File: config.mk
export PLATFORM = asap7
export DESIGN_NAME = uart_top_rx
export DESIGN_NICKNAME = d
export VERILOG_FILES = /design/src/rtl/uart_pkg.sv /design/src/rtl/uart_rx.sv /design/src/rtl/uart_top_rx.sv
export SDC_FILE = /design/constraint.sdc
export NUM_CORES = 1
export LEC_CHECK = 0
export BUFFER_PORTS_ARGS = -buffer_cell BUFx2_ASAP7_75t_R
export CAP_MARGIN = 20
export CORE_MARGIN = 1
export CORE_UTILIZATION = 37
export CORNER = TC
export CTS_BUF_LIST = BUFx2_ASAP7_75t_R BUFx4_ASAP7_75t_R BUFx8_ASAP7_75t_R
export DETAILED_ROUTE_END_ITERATION = 10
export MAX_ROUTING_LAYER = M5
export PLACE_DENSITY = 0.67
export SYNTH_ARGS = -nofsm -noshare
export SYNTH_HDL_FRONTEND = slang
export SYNTH_HIERARCHICAL = 1
export SYNTH_MINIMUM_KEEP_SIZE = 0
export SYNTH_SLANG_ARGS = --single-unit
File: constraint.sdc
# times in ps, capacitances in fF
create_clock -name i_clk -period 345 [get_ports i_clk]
set_clock_uncertainty 15 [all_clocks]
set_input_delay 34.5 -clock i_clk [delete_from_list [all_inputs] [get_ports i_clk]]
set_output_delay 34.5 -clock i_clk [all_outputs]
set_load 5 [all_outputs]
File: src/rtl/uart_pkg.sv
// rtl/uart_pkg.sv - shared UART defaults, ASCII constants and state encodings
package uart_pkg;

    localparam int DEF_CLK_FREQ  = 100_000_000;
    localparam int DEF_BAUD_RATE = 9600;
    localparam int DEF_CHAR_COUNT = 32;

    localparam logic [7:0] ASCII_0  = 8'h30;
    localparam logic [7:0] ASCII_UA = 8'h41;
    localparam logic [7:0] ASCII_LA = 8'h61;
    localparam logic [7:0] ASCII_CR = 8'h0D;
    localparam logic [7:0] ASCII_LF = 8'h0A;
    localparam logic [7:0] ASCII_SP = 8'h20;

    typedef enum logic [1:0] {
        RX_IDLE,
        RX_START,
        RX_DATA,
        RX_STOP
    } rx_state_t;

    typedef enum logic [1:0] {
        S_IDLE,
        S_COLLECT,
        S_DONE
    } asm_state_t;

endpackage

File: src/rtl/uart_rx.sv
// rtl/uart_rx.sv - 8N1 receiver with input synchronizer and one-cycle byte strobe
module uart_rx
    import uart_pkg::*;
#(
    parameter int CLKS_PER_BIT = 10
) (
    input  logic       clk,
    input  logic       reset_n,
    input  logic       rxd,
    output logic       strobe,
    output logic [7:0] rx_byte,
    output logic       frame_err
);

    localparam int CW = $clog2(CLKS_PER_BIT + 1);
    localparam logic [CW-1:0] BIT_LAST  = CW'(CLKS_PER_BIT - 1);
    localparam logic [CW-1:0] HALF_LAST = CW'(CLKS_PER_BIT / 2 - 1);

    logic            sync_a;
    logic            sync_b;
    logic            rxd_prev;
    rx_state_t       state;
    logic [CW-1:0]   clk_cnt;
    logic [2:0]      bit_idx;

    // Two-flop synchronizer plus one delayed copy for falling-edge detection; idles high.
    always_ff @(posedge clk) begin
        if (!reset_n) begin
            sync_a   <= 1'b1;
            sync_b   <= 1'b1;
            rxd_prev <= 1'b1;
        end else begin
            sync_a   <= rxd;
            sync_b   <= sync_a;
            rxd_prev <= sync_b;
        end
    end

    // Bit-timing FSM: half-bit start check, centre-sampled data and stop bits.
    always_ff @(posedge clk) begin
        if (!reset_n) begin
            state     <= RX_IDLE;
            clk_cnt   <= '0;
            bit_idx   <= '0;
            rx_byte   <= '0;
            strobe    <= 1'b0;
            frame_err <= 1'b0;
        end else begin
            strobe <= 1'b0;
            case (state)
                RX_IDLE: begin
                    clk_cnt <= '0;
                    bit_idx <= '0;
                    if (rxd_prev && !sync_b) begin
                        state <= RX_START;
                    end
                end
                RX_START: begin
                    if (clk_cnt == HALF_LAST) begin
                        clk_cnt <= '0;
                        state   <= sync_b ? RX_IDLE : RX_DATA;
                    end else begin
                        clk_cnt <= clk_cnt + 1'b1;
                    end
                end
                RX_DATA: begin
                    if (clk_cnt == BIT_LAST) begin
                        clk_cnt <= '0;
                        rx_byte <= {sync_b, rx_byte[7:1]};
                        bit_idx <= bit_idx + 1'b1;
                        if (bit_idx == 3'd7) begin
                            state <= RX_STOP;
                        end
                    end else begin
                        clk_cnt <= clk_cnt + 1'b1;
                    end
                end
                RX_STOP: begin
                    if (clk_cnt == BIT_LAST) begin
                        clk_cnt   <= '0;
                        strobe    <= 1'b1;
                        frame_err <= ~sync_b;
                        state     <= RX_IDLE;
                    end else begin
                        clk_cnt <= clk_cnt + 1'b1;
                    end
                end
                default: state <= RX_IDLE;
            endcase
        end
    end

endmodule

File: src/rtl/uart_top_rx.sv
// rtl/uart_top_rx.sv - hex-character UART receiver assembling 128-bit blocks
module uart_top_rx
    import uart_pkg::*;
#(
    parameter int CLK_FREQ      = DEF_CLK_FREQ,
    parameter int BAUD_RATE     = DEF_BAUD_RATE,
    parameter int CHAR_COUNT    = DEF_CHAR_COUNT,
    parameter int TIMEOUT_CHARS = 20
) (
    input  logic                    i_clk,
    input  logic                    i_reset_n,
    input  logic                    i_uart_rxd,
    output logic [4*CHAR_COUNT-1:0] o_data,
    output logic                    o_data_valid,
    output logic                    o_error,
    output logic                    o_busy
);

    localparam int CLKS_PER_BIT = CLK_FREQ / BAUD_RATE;
    localparam int TMO_CYCLES   = TIMEOUT_CHARS * 10 * CLKS_PER_BIT;
    localparam int CNT_W        = $clog2(CHAR_COUNT) + 1;
    localparam int TMO_W        = $clog2(TMO_CYCLES + 1);
    localparam int DW           = 4 * CHAR_COUNT;
    localparam logic [CNT_W-1:0] CNT_LAST = CNT_W'(CHAR_COUNT - 1);
    localparam logic [TMO_W-1:0] TMO_LAST = TMO_W'(TMO_CYCLES - 1);

    logic             strobe;
    logic [7:0]       rx_byte;
    logic             frame_err;
    logic             is_hex;
    logic             is_ws;
    logic [3:0]       nibble;
    asm_state_t       state;
    logic [DW-1:0]    shift;
    logic [CNT_W-1:0] char_cnt;
    logic [TMO_W-1:0] tmo_cnt;

    uart_rx #(
        .CLKS_PER_BIT(CLKS_PER_BIT)
    ) u_rx (
        .clk      (i_clk),
        .reset_n  (i_reset_n),
        .rxd      (i_uart_rxd),
        .strobe   (strobe),
        .rx_byte  (rx_byte),
        .frame_err(frame_err)
    );

    // ASCII hex decode; whitespace is recognised separately so it can be skipped.
    always_comb begin
        is_hex = 1'b0;
        nibble = 4'h0;
        is_ws  = (rx_byte == ASCII_CR) || (rx_byte == ASCII_LF) || (rx_byte == ASCII_SP);
        if (rx_byte >= ASCII_0 && rx_byte <= ASCII_0 + 8'd9) begin
            is_hex = 1'b1;
            nibble = 4'(rx_byte - ASCII_0);
        end else if (rx_byte >= ASCII_UA && rx_byte <= ASCII_UA + 8'd5) begin
            is_hex = 1'b1;
            nibble = 4'(rx_byte - ASCII_UA + 8'd10);
        end else if (rx_byte >= ASCII_LA && rx_byte <= ASCII_LA + 8'd5) begin
            is_hex = 1'b1;
            nibble = 4'(rx_byte - ASCII_LA + 8'd10);
        end
    end

    // Block assembler: collects hex nibbles, publishes full blocks, discards on bad input or timeout.
    always_ff @(posedge i_clk) begin
        if (!i_reset_n) begin
            state        <= S_IDLE;
            shift        <= '0;
            char_cnt     <= '0;
            tmo_cnt      <= '0;
            o_data       <= '0;
            o_data_valid <= 1'b0;
            o_error      <= 1'b0;
        end else begin
            o_data_valid <= 1'b0;
            o_error      <= 1'b0;
            if (strobe && (frame_err || (!is_hex && !is_ws))) begin
                shift    <= '0;
                char_cnt <= '0;
                tmo_cnt  <= '0;
                o_error  <= 1'b1;
                state    <= S_IDLE;
            end else if (strobe && is_hex) begin
                shift   <= {shift[DW-5:0], nibble};
                tmo_cnt <= '0;
                if (char_cnt == CNT_LAST) begin
                    o_data       <= {shift[DW-5:0], nibble};
                    o_data_valid <= 1'b1;
                    char_cnt     <= '0;
                    state        <= S_DONE;
                end else begin
                    char_cnt <= char_cnt + 1'b1;
                    state    <= S_COLLECT;
                end
            end else if (state == S_COLLECT) begin
                // Whitespace lands here too, so it never restarts the idle timer.
                if (tmo_cnt == TMO_LAST) begin
                    shift    <= '0;
                    char_cnt <= '0;
                    tmo_cnt  <= '0;
                    o_error  <= 1'b1;
                    state    <= S_IDLE;
                end else begin
                    tmo_cnt <= tmo_cnt + 1'b1;
                end
            end else if (state == S_DONE) begin
                state <= S_IDLE;
            end
        end
    end

    assign o_busy = (state == S_COLLECT);

endmodule
Word level (Yosys, flattened, before mapping)
Cells that the tools add are included.
{"block": "totals", "register_bits": 315, "latch_bits": 0, "mem_bits_rw": 0, "romBits": 0, "wordCells": 121, "memories": 0}
{"block": "op_classes", "addsub": 9, "multipliers": 0, "div": 0, "magnitude_cmp": 6, "eq_ne": 19, "shifts": 0, "n_mux": 37, "bitwise": 4, "n_reduce_logical": 30}
{"operator": "two-way mux 124 bit", "count": 3}
{"operator": "one-hot mux 14 bit (3 select lines)", "count": 1}
{"operator": "two-way mux 14 bit", "count": 2}
{"operator": "two-way mux 6 bit", "count": 4}
{"operator": "two-way mux 2 bit", "count": 11}
{"operator": "adder 21 x 1 -> 21 bit, second input constant", "count": 1}
{"operator": "== test 21 bit, second input constant", "count": 1}
{"operator": "two-way mux 21 bit", "count": 1}
{"operator": "== test 8 x 4 -> 1 bit, second input constant", "count": 2}
{"operator": ">= comparator 8 x 7 -> 1 bit, second input constant", "count": 2}
{"operator": "<= comparator 8 x 7 -> 1 bit, second input constant", "count": 2}
{"operator": "adder 14 x 1 -> 14 bit, second input constant", "count": 1}
{"operator": "== test 14 x 13 -> 1 bit, second input constant", "count": 1}
{"operator": "== test 14 bit, second input constant", "count": 1}
{"operator": "two-way mux 4 bit", "count": 3}
{"operator": "AND reduction 2 bit", "count": 6}
{"operator": "subtractor 4 x 1 -> 4 bit, second input constant", "count": 3}
{"operator": "!= test 2 x 1 -> 1 bit, second input constant", "count": 5}
{"operator": "two-way mux 1 bit", "count": 9}
{"operator": "adder 4 bit, second input constant", "count": 2}
{"operator": "== test 8 x 6 -> 1 bit, second input constant", "count": 1}
{"operator": ">= comparator 8 x 6 -> 1 bit, second input constant", "count": 1}
{"operator": "<= comparator 8 x 6 -> 1 bit, second input constant", "count": 1}
{"operator": "one-hot mux 2 bit (4 select lines)", "count": 1}
{"operator": "20 further kinds", "count": 40}

Longest topological paths before layout
{"block": "depth", "ltp_word": 11, "depth_mapped": 10}

Modules after synthesis
The synthesis kept the hierarchy.
{"mod": "uart_top_rx", "instances": 1, "cells_each": 1335, "area_per_inst_um2": 173.312}
{"mod": "uart_rx", "instances": 1, "cells_each": 163, "area_per_inst_um2": 21.228}

Worst setup path after synthesis
Ideal clock, no wire load.
{"block": "synth_timing", "kind": "register to register", "start": "register u_rx.rx_byte[1]", "end": "register char_cnt[1]", "setup_ps": 17.9, "arrival_time_ps": 333.5, "path_slack_ps": -21.4, "path_stages_with_launch": 10, "synth_period_minus_slack_ps": 366.4, "path_cell_list": "DFFHQNx1 INVx1 BUFx3 OR4x1 OR5x1 AND2x2 AOI221x1 BUFx3 BUFx3 OA21x2"}
{"block": "synth_via", "elab_chain_cells": 10}
{"element": "start, declared", "line": "uart_rx.sv:11", "text": "output logic [7:0] rx_byte,"}
{"element": "start signal, assigned", "line": "uart_rx.sv:69", "text": "rx_byte <= {sync_b, rx_byte[7:1]};"}
{"element": ">= comparator 8 x 7 -> 1 bit / <= comparator 8 x 7 -> 1 bit (equally long branches)", "line": "uart_top_rx.sv:60", "text": "end else if (rx_byte >= ASCII_LA && rx_byte <= ASCII_LA + 8'd5) begin"}
{"element": "logical AND 1 bit", "line": "uart_top_rx.sv:60"}
{"element": "two-way mux 1 bit", "line": "uart_top_rx.sv:60"}
{"element": "two-way mux 1 bit", "line": "uart_top_rx.sv:57", "text": "end else if (rx_byte >= ASCII_UA && rx_byte <= ASCII_UA + 8'd5) begin"}
{"element": "two-way mux 1 bit", "line": "uart_top_rx.sv:54", "text": "if (rx_byte >= ASCII_0 && rx_byte <= ASCII_0 + 8'd9) begin"}
{"element": "zero test 1 bit", "line": "uart_top_rx.sv:79", "text": "if (strobe && (frame_err || (!is_hex && !is_ws))) begin"}
{"element": "logical AND 1 bit", "line": "uart_top_rx.sv:79"}
{"element": "logical OR 1 bit", "line": "uart_top_rx.sv:79"}
{"element": "logical AND 1 bit", "line": "uart_top_rx.sv:79"}
{"element": "OR reduction 2 bit (no source line)"}
{"element": "end signal, assigned", "line": "uart_top_rx.sv:94", "text": "char_cnt <= char_cnt + 1'b1;"}
{"element": "end, declared", "line": "uart_top_rx.sv:35", "text": "logic [CNT_W-1:0] char_cnt;"}
Several ways; a longest one is shown, not always the timed one.
A chain may end at the register's enable or synchronous reset.

Worst setup path after layout
{"block": "layout_timing", "start": "register char_cnt[2]", "end": "register o_data[9]"}
{"block": "layout_via", "elab_chain_cells": 2}
{"element": "== test 6 x 5 -> 1 bit", "line": "uart_top_rx.sv:88", "text": "if (char_cnt == CNT_LAST) begin"}
{"element": "AND reduction 3 bit (no source line)"}
{"element": "end signal, assigned", "line": "uart_top_rx.sv:89", "text": "o_data <= {shift[DW-5:0], nibble};"}
{"element": "end, declared", "line": "uart_top_rx.sv:13", "text": "output logic [4*CHAR_COUNT-1:0] o_data,"}
Every way passes these cells.

==> out/summary.txt <==
Max Transition Viols Final: 0
FFs w/ async S/R, synth: 0%
unrepaired setup endpoints after global routing: yes
IO Pins: 134
violated checks: negative setup slack
hold path cells: 4
gpl congestion: 0.600
Final WS setup: -15.4 ps
Synth area leader: DFFHQNx1
post-synth top area share: 47.2%
part of the power in registers: 53.5%
die area: 622 um^2
Post-Syn Area per Cell: 0.130 um^2
Vias/cell: 7.25
status: finished, violations left
initial DRC count: 347
Sw Pwr: 409 uW
FF+latch count, synth: 315
PwrDens: 9170 nW/um^2
fraction of layout cells with a size suffix above 1: 38.5%
post-route ant nets: 0
reg2reg end: o_data[9]
critical path startpoint category: flip-flop
HP Start: i_reset_n
Worst Max-Slew Pin Slew: 185 ps
clock-pin slew on the worst setup and hold paths: 15 ps
first-pass GRT wire length: 6.15 mm
Clock power frac: 45.0%
total number of vias: 13377
Core Rows: 84
Core Box Area: 519 um^2
final setup fails: 38
worst-path fanout max: 80
Mapped Area: 195 um^2
clock root buffer: BUFx8
Filler cells: 2501
Residual DRC: 0
Num Clock Sinks: 315
worst reg-to-reg path cell count: 7
critical path class: flip-flop to flip-flop
Primary FF master, synth: DFFHQNx1
NumNets Final: 1653
final WL: 3.94 mm
CP Launch Point: char_cnt[2]
register area: 91.9 um^2
Rel. slew slack: 42.3%
register area share after synthesis: 47.2%
global-route usage over all layers: 9.70%
n_diodes: 0
Int Pwr: 1.63 mW
clock latency at the later pin of the worst-skew pair: 84 ps
CTS max path bufs: 3
CTS tree: done
Final HPWL DP: 2.56 mm
WP data arrival: 415 ps
Sw Share: 20.1%
slowest CP cell: DFFHQNx1
Worst Hold Class: input pin to flip-flop
synthesis warning total: 33
Die Ht: 24.9 um
FF-to-FF Start: char_cnt[2]
DP Worst Slack: -18.3 ps
Synth area leaders: DFFHQNx1, OA211x2, AO32x1
clock buffer count from CTS: 39
Tmin final: 360 ps
VDD IR max: 2.77 mV
# port buffers: 133
Pleak: 245 nW
r2r setup slk: -15 ps
Data required, critical path: 399 ps
WL/cell: 2.14 um
pin count of the biggest net entering global routing: 87
crit-path cells: OR3x1, OR2x2, NOR2x1, AND4x2, BUFx24, AO21x1, OA211x2
Area Overhead vs Synth: 14.1%
final core occ: 42.7%
final critical-path share of the clock period: 104%
syn_nets: 1501
Syn Inst Count: 1498
hold path endpoint: u_rx/bit_idx[0]
Crit. End Element: flip-flop
gr ovfl total: 0
largest stage delay on the critical path: 58 ps
cell with the most instances after synthesis: DFFHQNx1
Synth top cells by count: DFFHQNx1, INVx1, OA211x2
# Max-Cap Violations: 0
Die Wd: 24.9 um
vias in the first global route: 12177
Detailed Routing Iterations Pass 1: 4
max frequency: 2780 MHz
footprint of the multi-input gates: 79.4 um^2
Starting Density: 37.5%
Logic pwr share: 1.5%
Fin. Hold Viols: 0
Cell variety after synth: 34
# H-tree levels: 2
==> logic make-up after synthesis <==
group           share of synthesized area, %
compound gates                          24.2
simple gates                            15.1
xor+xnor                                1.32
flops                                   47.2
buf+inv                                 12.1
==> worst max-delay path by stage <==
stage | cells after the start | slack (ps) | endpoint
2_1_floorplan | 9 | -9 | char_cnt[1]
3_3_place_gp | 9 | -17 | shift[85]
3_5_place_dp | 9 | -18 | shift[85]
4_1_cts | 7 | -2 | shift[113]
5_1_grt | 7 | -9 | shift[107]
6_report | 7 | -15 | o_data[9]
==> layout by cell type, fill, tap and decap left out, drive strengths merged, types with 18 or more instances in the layout <==
master / n
OR4: 21
NAND2: 33
DFFHQN: 315
AO21: 138
BUF: 299
NOR2: 19
OA21: 18
AND2: 139
INV: 307
AND3: 28
OA211: 141
OR3: 23
AO32: 124
==> layer usage <==
layer / global-route usage (%) / vias to the layer above / wire length (um) / share of wire, %
M2: 17.9 / 7295 / 1640 / 41
M1: - / 5388 / - / -
M4: 2.31 / 127 / 309 / 7.8
M3: 14.3 / 567 / 1880 / 48
M7: - / - / 0 / 0
M5: 1.78 / 0 / 116 / 2.9
M6: - / 0 / 0 / 0
==> registers in the layout (all words and copies together) (netlist names), 2 cells and up <==
register / cells
u_rx/clk_cnt: 14
char_cnt: 6
o_data: 128
tmo_cnt: 21
shift: 124
state: 2
u_rx/bit_idx: 3
u_rx/rx_byte: 8
u_rx/state: 2
==> power by group through the flow <==
stage / sequential [mW] / clock (mW) / combinational, mW
3_3_place_gp: 1.12 / 0 / 0.0286
4_1_cts: 1.09 / 0.927 / 0.0308
3_5_place_dp: 1.12 / 0 / 0.0288
2_1_floorplan: 1.12 / 0 / 0.0257
5_1_grt: 1.09 / 0.967 / 0.0332
6_report: 1.09 / 0.915 / 0.0313
==> cell type report <==
cell class                      count  area share, %
Inverter                          302           5.99
Clock buffer                       63           4.37
Clock inverter                      5          0.158
Sequential cell                   315           41.4
Tap cell                          168           2.21
Timing Repair Buffer              236           10.1
Multi-Input combinational cell    756           35.8
==> stage by stage <==
step / TNS [ps] / hold slack, ps / cells / power, mW / instance area, um^2
floorplan: -625 / 20.8 / 1498 / 1.15 / 195
global placement: -1054 / 33.4 / 1762 / 1.15 / 209
detailed placement: -1208 / 32.9 / 1762 / 1.15 / 209
CTS: -13.5 / 9.23 / 1840 / 2.05 / 221
global route: -593 / 10.9 / 1845 / 2.09 / 222
finish: -370 / 13.9 / 1845 / 2.03 / 222
==> timing repair <==
| item | in CTS | in global routing |
|---|---|---|
| setup buffers | 4 | 2 |
| pin swaps | 6 | 61 |
| gates resized for setup | 11 | 19 |
| cloned | 0 | 3 |
| endpoints found under the setup margin | 244 | 265 |
| endpoints found under the hold margin | 15 | 0 |
| hold buffers | 6 | 0 |
==> critical path, delay by kind of cell (launching register included) <==
family	cells	cell delay [ps]
and+or+nand+nor	4	142
AOI/OAI and AO/OA	2	59
buffers and inverters	1	35
DFF	1	58
Note: power is estimated with default switching activity, not from simulation.
